--- src/rtl/systemizer_pkg.sv ---
// Shared definitions for the systemizer host: FSM encoding, job status codes
// and helpers that derive memory geometry from the matrix dimensions.
package systemizer_pkg;

    typedef enum logic [2:0] {
        ST_IDLE   = 3'd0,
        ST_LOAD   = 3'd1,
        ST_KICK   = 3'd2,
        ST_WAIT   = 3'd3,
        ST_UNLOAD = 3'd4,
        ST_FIN    = 3'd5
    } state_t;

    localparam logic [1:0] STATUS_OK      = 2'b00;
    localparam logic [1:0] STATUS_FAIL    = 2'b01;
    localparam logic [1:0] STATUS_TIMEOUT = 2'b10;

    // Number of memory words holding an L x K matrix packed N columns per word.
    function automatic int calc_words(input int l, input int k, input int n);
        return (l * k) / n;
    endfunction

    // Address width for a given word count (at least one bit).
    function automatic int calc_aw(input int words);
        return (words > 1) ? $clog2(words) : 1;
    endfunction

endpackage

--- src/rtl/systemizer_host_fifo.sv ---
// Small show-ahead FIFO that absorbs systemizer read latency so the unload
// path can stall on out_ready without dropping words already requested.
module systemizer_host_fifo
    import systemizer_pkg::*;
#(
    parameter  int DW    = 8,
    parameter  int DEPTH = 3,
    localparam int PW    = (DEPTH > 1) ? $clog2(DEPTH) : 1,
    localparam int CW    = $clog2(DEPTH + 1)
) (
    input  logic          clk,
    input  logic          srst,
    input  logic          push,
    input  logic [DW-1:0] push_data,
    input  logic          pop,
    output logic [DW-1:0] pop_data,
    output logic          valid,
    output logic [CW-1:0] count
);

    logic [DW-1:0] mem_reg [DEPTH];
    logic [PW-1:0] wr_ptr_reg;
    logic [PW-1:0] rd_ptr_reg;
    logic [CW-1:0] count_reg;
    logic          do_pop;

    // Upstream credit logic guarantees push never hits a full FIFO.
    assign do_pop = pop && (count_reg != '0);

    function automatic logic [PW-1:0] ptr_inc(input logic [PW-1:0] p);
        return (p == PW'(DEPTH - 1)) ? '0 : p + PW'(1);
    endfunction

    // Per-entry storage; entries are cleared so the head reads zero after reset.
    generate
        for (genvar gi = 0; gi < DEPTH; gi++) begin : g_entry
            always_ff @(posedge clk) begin
                if (srst) begin
                    mem_reg[gi] <= '0;
                end else if (push && (wr_ptr_reg == PW'(gi))) begin
                    mem_reg[gi] <= push_data;
                end
            end
        end
    endgenerate

    // Pointer and occupancy bookkeeping.
    always_ff @(posedge clk) begin
        if (srst) begin
            wr_ptr_reg <= '0;
            rd_ptr_reg <= '0;
            count_reg  <= '0;
        end else begin
            if (push) begin
                wr_ptr_reg <= ptr_inc(wr_ptr_reg);
            end
            if (do_pop) begin
                rd_ptr_reg <= ptr_inc(rd_ptr_reg);
            end
            count_reg <= count_reg + CW'(push) - CW'(do_pop);
        end
    end

    assign pop_data = mem_reg[rd_ptr_reg];
    assign valid    = (count_reg != '0);
    assign count    = count_reg;

endmodule

--- src/rtl/systemizer_host.sv ---
// Host-side initiator: loads a matrix into systemizer memory, kicks the
// systemizer, waits for completion and unloads the result under backpressure.
module systemizer_host
    import systemizer_pkg::*;
#(
    parameter  int N       = 20,
    parameter  int M       = 1,
    parameter  int L       = 200,
    parameter  int K       = 400,
    parameter  int RD_LAT  = 1,
    parameter  int TIMEOUT = 0,
    localparam int DW      = N * M,
    localparam int WORDS   = calc_words(L, K, N),
    localparam int AW      = calc_aw(WORDS)
) (
    input  logic          clk,
    input  logic          rst,
    input  logic          cmd_go,
    input  logic          in_valid,
    output logic          in_ready,
    input  logic [DW-1:0] in_data,
    output logic          out_valid,
    input  logic          out_ready,
    output logic [DW-1:0] out_data,
    output logic          out_last,
    output logic          job_done,
    output logic [1:0]    job_status,
    output logic          busy,
    output logic          sys_start,
    output logic          sys_start_right,
    input  logic          sys_success,
    input  logic          sys_fail,
    output logic          sys_wr_en,
    output logic [AW-1:0] sys_wr_addr,
    output logic [DW-1:0] sys_wr_data,
    output logic          sys_rd_en,
    output logic [AW-1:0] sys_rd_addr,
    input  logic [DW-1:0] sys_rd_data
);

    localparam int DEPTH = RD_LAT + 2;
    localparam int CW    = $clog2(DEPTH + 1);
    localparam int RW    = $clog2(WORDS + 1);
    localparam int TW    = $clog2(TIMEOUT + 2);

    state_t            state_reg, state_next;
    logic [AW-1:0]     wcnt_reg;
    logic              wr_en_reg;
    logic [AW-1:0]     wr_addr_reg;
    logic [DW-1:0]     wr_data_reg;
    logic [RW-1:0]     rcnt_reg;
    logic [RD_LAT-1:0] vld_pipe_reg;
    logic [RD_LAT-1:0] last_pipe_reg;
    logic [TW-1:0]     wait_cnt_reg;
    logic [1:0]        status_reg;

    logic              go_accept;
    logic              in_accept;
    logic              last_accept;
    logic              timeout_hit;
    logic              out_fire;
    logic              rd_go;
    logic [CW-1:0]     fifo_count;
    logic [CW-1:0]     inflight;
    logic [CW:0]       credit_used;
    logic              fifo_valid;
    logic [DW:0]       fifo_head;

    assign go_accept   = (state_reg == ST_IDLE) && cmd_go;
    assign in_accept   = (state_reg == ST_LOAD) && in_valid;
    assign last_accept = in_accept && (wcnt_reg == AW'(WORDS - 1));
    assign timeout_hit = (TIMEOUT != 0) && (wait_cnt_reg == TW'(TIMEOUT - 1));
    assign out_fire    = fifo_valid && out_ready;

    // Reads issued but not yet landed in the FIFO.
    always_comb begin
        inflight = '0;
        for (int i = 0; i < RD_LAT; i++) begin
            inflight = inflight + CW'(vld_pipe_reg[i]);
        end
    end

    assign credit_used = {1'b0, fifo_count} + {1'b0, inflight};

    // FSM state register.
    always_ff @(posedge clk) begin
        if (rst) begin
            state_reg <= ST_IDLE;
        end else begin
            state_reg <= state_next;
        end
    end

    // FSM next-state logic; fail has priority over success in WAIT.
    always_comb begin
        state_next = state_reg;
        case (state_reg)
            ST_IDLE:   if (cmd_go) state_next = ST_LOAD;
            ST_LOAD:   if (last_accept) state_next = ST_KICK;
            ST_KICK:   if (!wr_en_reg) state_next = ST_WAIT;
            ST_WAIT: begin
                if (sys_fail)         state_next = ST_FIN;
                else if (sys_success) state_next = ST_UNLOAD;
                else if (timeout_hit) state_next = ST_FIN;
            end
            ST_UNLOAD: if (out_fire && fifo_head[DW]) state_next = ST_FIN;
            ST_FIN:    state_next = ST_IDLE;
            default:   state_next = ST_IDLE;
        endcase
    end

    // FSM outputs; the start pulse waits until the final write has retired.
    always_comb begin
        in_ready  = (state_reg == ST_LOAD);
        sys_start = (state_reg == ST_KICK) && !wr_en_reg;
        job_done  = (state_reg == ST_FIN);
        busy      = (state_reg != ST_IDLE);
        rd_go     = (state_reg == ST_UNLOAD) && (rcnt_reg < RW'(WORDS)) &&
                    (credit_used < (CW + 1)'(DEPTH));
    end

    // Load path: an accepted word is written one cycle later at address wcnt.
    always_ff @(posedge clk) begin
        if (rst) begin
            wcnt_reg    <= '0;
            wr_en_reg   <= 1'b0;
            wr_addr_reg <= '0;
            wr_data_reg <= '0;
        end else begin
            wr_en_reg <= in_accept;
            if (in_accept) begin
                wr_addr_reg <= wcnt_reg;
                wr_data_reg <= in_data;
            end
            if (go_accept) begin
                wcnt_reg <= '0;
            end else if (in_accept) begin
                wcnt_reg <= wcnt_reg + AW'(1);
            end
        end
    end

    // Read address counter, advanced once per issued read.
    always_ff @(posedge clk) begin
        if (rst || go_accept) begin
            rcnt_reg <= '0;
        end else if (rd_go) begin
            rcnt_reg <= rcnt_reg + RW'(1);
        end
    end

    // Read-latency tracking pipeline: valid flag and last-word tag per stage.
    generate
        for (genvar gi = 0; gi < RD_LAT; gi++) begin : g_rd_pipe
            always_ff @(posedge clk) begin
                if (rst) begin
                    vld_pipe_reg[gi]  <= 1'b0;
                    last_pipe_reg[gi] <= 1'b0;
                end else if (gi == 0) begin
                    vld_pipe_reg[gi]  <= rd_go;
                    last_pipe_reg[gi] <= rd_go && (rcnt_reg == RW'(WORDS - 1));
                end else begin
                    vld_pipe_reg[gi]  <= vld_pipe_reg[(gi == 0) ? 0 : gi - 1];
                    last_pipe_reg[gi] <= last_pipe_reg[(gi == 0) ? 0 : gi - 1];
                end
            end
        end
    endgenerate

    // Cycles spent in WAIT; restarts whenever WAIT is left.
    always_ff @(posedge clk) begin
        if (rst || (state_reg != ST_WAIT)) begin
            wait_cnt_reg <= '0;
        end else begin
            wait_cnt_reg <= wait_cnt_reg + TW'(1);
        end
    end

    // Job status: cleared on a new job, set on fail or timeout, held otherwise.
    always_ff @(posedge clk) begin
        if (rst) begin
            status_reg <= STATUS_OK;
        end else if (go_accept) begin
            status_reg <= STATUS_OK;
        end else if (state_reg == ST_WAIT) begin
            if (sys_fail) begin
                status_reg <= STATUS_FAIL;
            end else if (!sys_success && timeout_hit) begin
                status_reg <= STATUS_TIMEOUT;
            end
        end
    end

    systemizer_host_fifo #(
        .DW    (DW + 1),
        .DEPTH (DEPTH)
    ) u_fifo (
        .clk       (clk),
        .srst      (rst),
        .push      (vld_pipe_reg[RD_LAT-1]),
        .push_data ({last_pipe_reg[RD_LAT-1], sys_rd_data}),
        .pop       (out_fire),
        .pop_data  (fifo_head),
        .valid     (fifo_valid),
        .count     (fifo_count)
    );

    assign out_valid       = fifo_valid;
    assign out_data        = fifo_head[DW-1:0];
    assign out_last        = fifo_head[DW];
    assign job_status      = status_reg;
    assign sys_start_right = 1'b0;
    assign sys_wr_en       = wr_en_reg;
    assign sys_wr_addr     = wr_addr_reg;
    assign sys_wr_data     = wr_data_reg;
    assign sys_rd_en       = rd_go;
    assign sys_rd_addr     = rcnt_reg[AW-1:0];

endmodule
--- config.mk ---
export PLATFORM = ihp-sg13g2
export DESIGN_NAME = systemizer_host
export DESIGN_NICKNAME = d
export VERILOG_FILES = /design/src/rtl/systemizer_pkg.sv /design/src/rtl/systemizer_host_fifo.sv /design/src/rtl/systemizer_host.sv
export SDC_FILE = /design/constraint.sdc
export NUM_CORES = 1
export LEC_CHECK = 0
export BUFFER_PORTS_ARGS = -buffer_cell sg13g2_buf_2
export CORE_MARGIN = 20
export CORE_UTILIZATION = 29
export DETAILED_ROUTE_END_ITERATION = 6
export PLACE_DENSITY = 0.58
export SYNTH_ARGS = -nofsm -noshare
export SYNTH_HDL_FRONTEND = slang
export SYNTH_SLANG_ARGS = --single-unit
--- constraint.sdc ---
create_clock -name clk -period 1.3 [get_ports clk]
set_input_delay 0.13 -clock clk [delete_from_list [all_inputs] [get_ports clk]]
set_output_delay 0.13 -clock clk [all_outputs]
set_load 0.005 [all_outputs]
==> impl_metrics.env, run 1 <==
export IMPL_ys_flop_type="dfrbpq_1"
export IMPL_yosys_warnings=2
export IMPL_core_rowCount=52
export IMPL_cts_buffers_inserted=49
export IMPL_status="complete, but fails checks"
export IMPL_hold_viol_final=0
export IMPL_crit_type="flip-flop to primary output"
export IMPL_clock_sinks=134
export IMPL_power_density_nw_per_um2=683
export IMPL_fin_nets=1108
export IMPL_tap_cells=0
export IMPL_rsz0062_at_grt="true"
export IMPL_antennaDiodeCount=0
export IMPL_syn_instance_count=693
export IMPL_gp_congestion=0.485
export IMPL_grt_pass1_wl_um=38300
export IMPL_worstPathCellList="buf_8, buf_4, a21oi_1, o21ai_1, buf_2"
export IMPL_die_x_um=243
export IMPL_syn_avg_cell_area_um2=17.2
export IMPL_synthToLayoutAreaGrowth_pct=38.4
export IMPL_dp_hpwl_um=18300
export IMPL_vdd_drop_max_uv=18600
export IMPL_cts_tree="done"
export IMPL_vias_per_cell=5.08
export IMPL_p_clk_share_pct=45.7
export IMPL_grt_usage_pct=5.62
export IMPL_worst_hold_slack_ns=0.0467
export IMPL_ys_ff_latch=134
export IMPL_slew_viol_final=0
export IMPL_critPathLaunchType="flip-flop"
export IMPL_grt_max_degree=17
export IMPL_fillers=2495
export IMPL_synth_cell_types=35
export IMPL_drv_fanout=1
export IMPL_synthTopCellsByArea="dfrbpq_1 55%, nand2_1 8.3%, mux2_1 6.7%"
export IMPL_fin_crit_sh_pct=94.4
export IMPL_cap_violations=0
export IMPL_dr_total_vias=5412
export IMPL_switching_share_pct=15.7
export IMPL_start_util_pct=30.0
export IMPL_yosys_area_top_type_share_pct=55.0
export IMPL_die_y_um=243
export IMPL_slowest_stage="dfrbpq_2"
export IMPL_root_buffer="buf_8"
export IMPL_violations="fanout limit"
export IMPL_h_tree_depth=5
export IMPL_cp_end_kind="primary output"
export IMPL_boundaryPins=122
export IMPL_hp_class="input port to flip-flop"
export IMPL_antenna_found_initial=0
export IMPL_seq_area_frac_synth_pct=55.0
export IMPL_min_period_ns=1.23
export IMPL_clockBufferDepth=3
export IMPL_grt_ovfl_total=0
export IMPL_routed_wl_um=24500
export IMPL_drive_gt1_share_pct=21.7
export IMPL_portBuffers=119
export IMPL_wl_metal3_um=10800
export IMPL_p_sw_mw=1.77
export IMPL_routedWlPerCell_um=23.0
export IMPL_p_seq_share_pct=50.3
export IMPL_yosys_area_top_type="dfrbpq_1"
export IMPL_maxSlewHeadroom_pct=87.8
export IMPL_arrival_ns=1.10
export IMPL_fp_coreArea_um2=39800
export IMPL_worstMarginPinSlew_ns=0.306
export IMPL_cpPeakStageDelay_ns=0.22
export IMPL_power_internal_mw=9.50
export IMPL_critPathRequiredTime_ns=1.17
export IMPL_drc_errors=0
export IMPL_largest_reg_flops=63
export IMPL_wl_metal2_um=13500
export IMPL_syn_area_um2=11900
export IMPL_fin_skew_ns=0.00578
export IMPL_insertion_delay_ns=0.37
export IMPL_cp_max_fo=6
export IMPL_dieArea_um2=59000
export IMPL_first_pass_iters=4
export IMPL_power_frac_comb_pct=3.9
export IMPL_postRouteAntennaNets=0
export IMPL_path_clk_slew_ns=0.02
export IMPL_p_leak_nw=1550
export IMPL_drtIter0Drc=174
export IMPL_route_metal4_wl_um=159
export IMPL_total_power_mw=11.3
export IMPL_max_freq_mhz=815
export IMPL_first_global_vias=5840
export IMPL_setup_viol_count_final=0
-- area by class of cell --
cell class	instances	area (µm²)	share of cell area (%)
clock buffer	49	1500	9.11
clock inverter	6	32.7	0.198
inverter	15	81.6	0.494
sequential	134	6570	39.8
tie	136	987	5.98
multi-input combinational	484	4790	29.0
timing repair buffer	241	2550	15.4
-- kinds of logic after synthesis --
| family | after synthesis | synth area share (%) |
|---|---|---|
| XOR/XNOR | 24 | 2.92 |
| AO/OA/AOI/OAI | 115 | 8.85 |
| flip-flops | 134 | 55.0 |
| multiplexers | 44 | 6.69 |
| AND/OR/NAND/NOR | 301 | 21.0 |
| other | 2 | 0.122 |
| buffers and inverters | 73 | 5.35 |
-- critical path, delay by kind of cell (launching register included) --
family	cells	cell delay (ns)
AO/OA/AOI/OAI	2	0.20
buffers and inverters	3	0.31
flip-flops	1	0.22
-- worst paths after layout --
check                                             end             startpoint  slack [ns]  cells past startpoint
worst max register to register  u_fifo.mem_reg[2][15]           vld_pipe_reg        0.09                      6
worst min-delay path                  u_fifo.count[1]              out_ready        0.05                      4
worst min register to register  u_fifo.mem_reg[0][15]  u_fifo.mem_reg[0][15]        0.29                      2
worst max-delay path                     out_data[13]              flip-flop        0.07                      5
-- power by group through the flow --
stage	registers, mW	logic [mW]	clock network, mW
floorplan	5.71	0.201	0
global placement	5.71	0.363	0
detailed placement	5.72	0.362	0
CTS	5.67	0.442	5.25
global route	5.67	0.496	5.46
finish	5.67	0.444	5.16
-- synth_stat cells (all sizes together), types with 2 or more instances --
cell / n
nor2: 39
dfrbpq: 134
nor3: 12
nor4: 8
and2: 4
a21oi: 63
inv: 15
a221oi: 2
nor2b: 69
xnor2: 15
nand2b: 4
nand2: 138
or3: 2
or2: 3
and4: 3
buf: 58
o21ai: 49
mux2: 44
nand3: 8
xor2: 9
nand4: 8
-- cells in the final DEF, fill, tap and decap left out, types with 40 or more instances in the layout --
cell,instances
buf_2,138
tiehi,134
nand2_1,132
dfrbpq_1,129
nor2b_1,65
a21oi_1,58
o21ai_1,49
buf_1,47
mux2_1,44
dlygate4sd3_1,42
buf_8,40
-- stage by stage --
stage               instance area, µm²  std cells  util, %  setup WS, ns  setup TNS (ns)
floorplan                        12900        827        -         0.265               0
global placement                 14000        955     35.2         0.150               0
detailed placement               14000        955     35.2         0.117               0
CTS                              16300       1057     41.1      0.000250               0
global route                     16500       1065     41.5       -0.0338          -0.381
finish                           16500       1065     41.5        0.0732               0
-- per-layer routing --
layer	GRT usage, %	up-vias	part of all wire (%)
Metal5	0	-	0
Metal2	14.0	2382	55
Metal3	9.01	38	44
Metal1	-	2992	-
Metal4	0	0	0.65
-- timing repair --
action	in CTS	in global routing
hold endpoints to repair	85	0
gates resized for setup	20	26
pin swaps	3	5
endpoints found under the setup margin	21	25
setup buffers	5	8
hold buffers	42	0
(Power assumes the default switching activity.)
==> inputs of run 2 (changes only) <==
--- a/config.mk
+++ b/config.mk
@@ -9,7 +9,7 @@
 export CORE_MARGIN = 20
 export CORE_UTILIZATION = 29
 export DETAILED_ROUTE_END_ITERATION = 6
-export PLACE_DENSITY = 0.58
+export PLACE_DENSITY = 0.49
 export SYNTH_ARGS = -nofsm -noshare
 export SYNTH_HDL_FRONTEND = slang
 export SYNTH_SLANG_ARGS = --single-unit
==> run 2 against run 1 <==
Effect of this change:
- the run still ends with fanout limit unresolved
- clock skew up 0.0041 ns
- global-route usage up 0.059 points
- wire length up 1.6%
- combinational power up 7.0%
- sequential share of layout area down 0.38 points
- total power up 0.62%
- final cell count about the same
- sequential power about the same
- non-clock buffer count down 1
- largest cell class unchanged
==> impl_metrics.env, run 2 (synthesis gave the netlist of run 1 again) <==
export IMPL_drive_gt1_share_pct=23.1
export IMPL_critPathRequiredTime_ns=1.17
export IMPL_rsz0062_at_grt="true"
export IMPL_dr_total_vias=5332
export IMPL_fin_nets=1107
export IMPL_root_buffer="buf_8"
export IMPL_violations="fanout limit"
export IMPL_clockBufferDepth=3
export IMPL_slew_viol_final=0
export IMPL_p_leak_nw=1550
export IMPL_dieArea_um2=59000
export IMPL_tap_cells=0
export IMPL_core_rowCount=52
export IMPL_ff_latch_area_um2=6580
export IMPL_hp_class="input port to flip-flop"
export IMPL_die_x_um=243
export IMPL_arrival_ns=1.11
export IMPL_critPathCapture="out_data[16]"
export IMPL_power_density_nw_per_um2=680
export IMPL_h_tree_depth=5
export IMPL_die_y_um=243
export IMPL_vdd_drop_max_uv=18900
export IMPL_p_seq_share_pct=50.0
export IMPL_multi_input_area_um2=4800
export IMPL_vias_per_cell=5.01
export IMPL_drc_errors=0
export IMPL_status="complete, but fails checks"
export IMPL_cap_violations=0
export IMPL_grt_pass1_wl_um=38700
export IMPL_crit_type="flip-flop to primary output"
export IMPL_start_util_pct=30.0
export IMPL_cp_end_kind="primary output"
export IMPL_drv_fanout=1
export IMPL_clock_sinks=134
export IMPL_highest_layer="Metal4"
export IMPL_gp_congestion=0.497
export IMPL_power_frac_comb_pct=4.2
export IMPL_wl_metal3_um=11900
export IMPL_drtIter0Drc=163
export IMPL_reg2reg_to="sys_rd_addr[7]"
export IMPL_grt_ovfl_total=0
export IMPL_maxSlewHeadroom_pct=90.2
export IMPL_boundaryPins=122
export IMPL_setup_viol_count_final=0
export IMPL_hold_viol_final=0
export IMPL_post_route_util_pct=41.9
export IMPL_first_global_vias=5838
export IMPL_grt_max_degree=17
export IMPL_portBuffers=119
export IMPL_synthToLayoutAreaGrowth_pct=39.8
export IMPL_min_period_ns=1.24
export IMPL_dp_cells=958
export IMPL_routedWlPerCell_um=23.3
export IMPL_fillers=2464
export IMPL_final_cell_mix="136 x buf_2, 134 x tiehi, 131 x nand2_1"
export IMPL_antenna_found_initial=0
export IMPL_cp_max_fo=8
export IMPL_critPathLaunchType="flip-flop"
export IMPL_wl_metal2_um=12800
export IMPL_reg2reg_depth=7
export IMPL_cpPeakStageDelay_ns=0.24
export IMPL_grt_usage_pct=5.67
export IMPL_instances_no_fill=1064
export IMPL_fp_coreArea_um2=39800
export IMPL_max_freq_mhz=808
export IMPL_power_internal_mw=9.54
export IMPL_ff2ff_setup_slack_ns=0.12
export IMPL_postRouteAntennaNets=0
export IMPL_route_metal4_wl_um=117
export IMPL_worstPathCellList="buf_16, buf_4, a21oi_1, o21ai_1, buf_2"
export IMPL_cts_tree="done"
export IMPL_dp_hpwl_um=18600
export IMPL_fin_crit_sh_pct=95.2
export IMPL_switching_share_pct=15.9
export IMPL_antennaDiodeCount=0
export IMPL_routed_wl_um=24800
export IMPL_slowest_stage="dfrbpq_2"
export IMPL_worstMarginPinSlew_ns=0.245
export IMPL_fin_skew_ns=0.00985
export IMPL_largest_reg_flops=63
export IMPL_insertion_delay_ns=0.37
export IMPL_first_pass_iters=4
export IMPL_final_common_cell="buf_2"
export IMPL_cts_buffers_inserted=49
export IMPL_path_clk_slew_ns=0.03
export IMPL_p_sw_mw=1.81
export IMPL_p_clk_share_pct=45.8
export IMPL_timing_rr_start="u_fifo.count[0]"
-- run 2: metal layers --
metal	vias to the layer above	GRT usage, %
Metal2	2325	13.1
Metal1	2986	-
Metal5	-	0
Metal4	0	0
Metal3	21	9.93
-- run 2: cell type report --
cell class / count / area share, %
flip-flops and latches: 134 / 39.4
multi-input cells: 484 / 28.8
repair buffers: 240 / 16.2
clock buffers: 49 / 9.02
tie cells: 136 / 5.92
inverters: 15 / 0.489
clock inverters: 6 / 0.196
-- run 2: worst min-delay path by stage --
stage / slack (ns) / depth (start not counted) / to / start
floorplan: 0.23 / 2 / u_fifo.mem_reg[0][0] / sys_rd_data[0]
global placement: 0.28 / 2 / u_fifo.mem_reg[0][14] / u_fifo.mem_reg[0][14]
finish: 0.06 / 4 / u_fifo.count[1] / out_ready
detailed placement: 0.28 / 2 / u_fifo.mem_reg[0][4] / u_fifo.mem_reg[0][4]
global route: 0.05 / 3 / state_reg[2] / rst
CTS: 0.03 / 4 / u_fifo.count[1] / out_ready
-- run 2: what timing repair did --
item / in CTS / in global routing
hold endpoints to repair: 81 / 0
setup buffers: 3 / 8
gates resized for setup: 25 / 39
pin swaps: 6 / 15
gates cloned: 0 / 0
endpoints found under the setup margin: 21 / 21
hold buffers: 41 / 0
-- run 2: metrics by stage --
stage | hold WS (ns) | setup TNS, ns | worst slack (ns) | cell area [µm²] | power, mW
after floorplan | 0.226 | 0 | 0.265 | 12900 | 5.91
after global routing | 0.0532 | -0.550 | -0.0512 | 16700 | 11.7
after global placement | 0.280 | 0 | 0.109 | 14100 | 6.12
final | 0.0568 | 0 | 0.0630 | 16700 | 11.3
after detailed placement | 0.283 | 0 | 0.120 | 14100 | 6.12
after CTS | 0.0273 | 0 | 0.00145 | 16400 | 11.4
-- run 2: power by group through the flow --
stage	clock [mW]	sequential (mW)	combinational, mW
2_1_floorplan	0	5.71	0.201
3_3_place_gp	0	5.72	0.403
3_5_place_dp	0	5.72	0.400
4_1_cts	5.29	5.67	0.478
5_1_grt	5.50	5.68	0.533
6_report	5.19	5.68	0.475
-- run 2: worst max-delay path: cells and delay by family, from the launching register on --
| kind | cells | cell delay, ns |
|---|---|---|
| buf+inv | 3 | 0.31 |
| flops | 1 | 0.24 |
| compound gates | 2 | 0.19 |
==> inputs of run 3 (changes only) <==
==> constraint.sdc (replaced) <==
create_clock -name clk -period 1.2 [get_ports clk]
set_input_delay 0.12 -clock clk [delete_from_list [all_inputs] [get_ports clk]]
set_output_delay 0.12 -clock clk [all_outputs]
set_load 0.005 [all_outputs]
==> run 3 against run 2 <==
Effect of this change:
- the run ends with fanout limit, setup timing unresolved
- global-route usage increased by 0.13 points
- sequential cell count unchanged
- total power increased by 8.3%
- wire length increased by 1.2%
- non-clock buffer count increased by 30
- sequential share of layout area decreased by 0.95 points
==> impl_metrics.env, run 3 (synthesis gave the netlist of run 1 again) <==
export IMPL_status="complete, but fails checks"
export IMPL_violations="fanout limit, setup timing"
export IMPL_crit_type="flip-flop to primary output"
export IMPL_path_clk_slew_ns=0.02
export IMPL_drive_gt1_share_pct=24.1
export IMPL_hold_viol_final=0
export IMPL_portBuffers=119
export IMPL_rsz0062_at_grt="true"
export IMPL_grt_ovfl_total=0
export IMPL_clock_sinks=134
export IMPL_die_y_um=243
export IMPL_worstMarginPinSlew_ns=0.243
export IMPL_power_density_nw_per_um2=719
export IMPL_fin_nets=1137
export IMPL_routedWlPerCell_um=23.0
export IMPL_antennaDiodeCount=0
export IMPL_cts_buffers_inserted=49
export IMPL_h_tree_depth=5
export IMPL_start_util_pct=30.0
export IMPL_ff2ff_setup_slack_ns=0.10
export IMPL_first_pass_iters=4
export IMPL_fp_coreArea_um2=39800
export IMPL_slew_viol_final=0
export IMPL_worst_hold_slack_ns=0.0368
export IMPL_clockBufferDepth=3
export IMPL_reg2reg_to="state_reg[0]"
export IMPL_dieArea_um2=59000
export IMPL_vias_per_cell=4.94
export IMPL_gp_congestion=0.496
export IMPL_grt_usage_pct=5.81
export IMPL_drtIter0Drc=174
export IMPL_cap_violations=0
export IMPL_setup_viol_count_final=11
export IMPL_cp_max_fo=4
export IMPL_final_common_cell="buf_2"
export IMPL_postRouteAntennaNets=0
export IMPL_critPathLaunchType="flip-flop"
export IMPL_hp_start="out_ready"
export IMPL_hp_class="input port to flip-flop"
export IMPL_fin_ws_ns=-0.0539
export IMPL_synthToLayoutAreaGrowth_pct=43.3
export IMPL_insertion_delay_ns=0.37
export IMPL_critPathRequiredTime_ns=1.08
export IMPL_grt_pass1_wl_um=39500
export IMPL_vdd_drop_max_uv=10700
export IMPL_boundaryPins=122
export IMPL_cp_end_kind="primary output"
export IMPL_core_rowCount=52
export IMPL_cts_tree="done"
export IMPL_fin_crit_sh_pct=104
export IMPL_worst_hold_path_endpoint="u_fifo.count[1]"
export IMPL_reg2reg_depth=8
export IMPL_final_cell_mix="139 x buf_2, 134 x tiehi, 128 x dfrbpq_1"
export IMPL_fin_skew_ns=0.0107
export IMPL_arrival_ns=1.13
export IMPL_antenna_found_initial=0
export IMPL_max_freq_mhz=798
export IMPL_drv_fanout=1
export IMPL_grt_max_degree=17
export IMPL_finalSetupTns_ns=-0.152
export IMPL_dp_hpwl_um=18700
export IMPL_maxSlewHeadroom_pct=90.3
export IMPL_drc_errors=0
export IMPL_die_x_um=243
export IMPL_p_leak_nw=1530
export IMPL_root_buffer="buf_8"
export IMPL_min_period_ns=1.25
export IMPL_worstHoldPathCells=4
export IMPL_routed_wl_um=25100
export IMPL_dr_total_vias=5400
export IMPL_largest_reg_flops=63
export IMPL_first_global_vias=5968
export IMPL_tap_cells=0
==> run 3: cell count changes in the layout (fill, tap and decap cells not counted), moves of 3 or more <==
cell,previous run,this run
nor4_2,0,5
buf_1,41,60
nor4_1,8,3
nor2b_1,58,63
buf_2,136,139
buf_8,42,45
nand2_1,131,122
nor2b_2,11,6
nand2_2,7,16
==> run 3: final cells by class <==
class / instances / area [µm²]
fill: 2456 / 22700
tie: 136 / 987
sequential: 134 / 6580
clock inverter: 6 / 32.7
inverter: 15 / 81.6
timing repair buffer: 270 / 3040
multi-input combinational: 484 / 4870
clock buffer: 49 / 1500
==> run 3: worst max-delay path by stage <==
stage,from,end,slack [ns],cells after the start
2_1_floorplan,state_reg[1],wcnt_reg[11],0.17,6
3_3_place_gp,vld_pipe_reg,sys_rd_addr[4],0.06,7
3_5_place_dp,vld_pipe_reg,sys_rd_addr[4],0.06,7
4_1_cts,flip-flop,out_data[13],-0.08,5
5_1_grt,flip-flop,out_last,-0.14,5
6_report,flip-flop,out_last,-0.05,5
==> run 3: stage by stage <==
| stage | cell area [µm²] | total power, mW | instances | utilization [%] | setup WS [ns] |
|---|---|---|---|---|---|
| floorplan | 12900 | 6.41 | 827 | - | 0.165 |
| global placement | 14300 | 6.63 | 979 | 36.0 | 0.0631 |
| detailed placement | 14300 | 6.63 | 979 | 36.0 | 0.0556 |
| CTS | 16900 | 12.4 | 1085 | 42.5 | -0.0771 |
| global route | 17100 | 12.7 | 1094 | 42.9 | -0.144 |
| finish | 17100 | 12.3 | 1094 | 42.9 | -0.0539 |
==> run 3: critical path: stages (launching register included) <==
cell and delay, ns:
dfrbpq_2 0.21, buf_1 0.08, buf_1 0.08, mux2_1 0.16, mux2_2 0.15, buf_2 0.09
==> run 3: routing by layer <==
| metal | global-route usage [%] | wire (µm) |
|---|---|---|
| Metal5 | 0 | 0 |
| Metal4 | 0 | 206 |
| Metal3 | 9.75 | 11600 |
| Metal2 | 13.9 | 13400 |
==> run 3: report_power, final <==
part | switching, mW | internal [mW]
Sequential | 0.0224 | 6.13
Clock | 1.65 | 3.96
Combinational | 0.273 | 0.248
==> run 3: timing repair <==
item / in CTS / in global routing
setup endpoints to repair: 23 / 36
resized for setup: 50 / 21
hold buffers: 43 / 0
pin swaps: 11 / 12
setup buffers: 8 / 9
endpoints found under the hold margin: 84 / 0
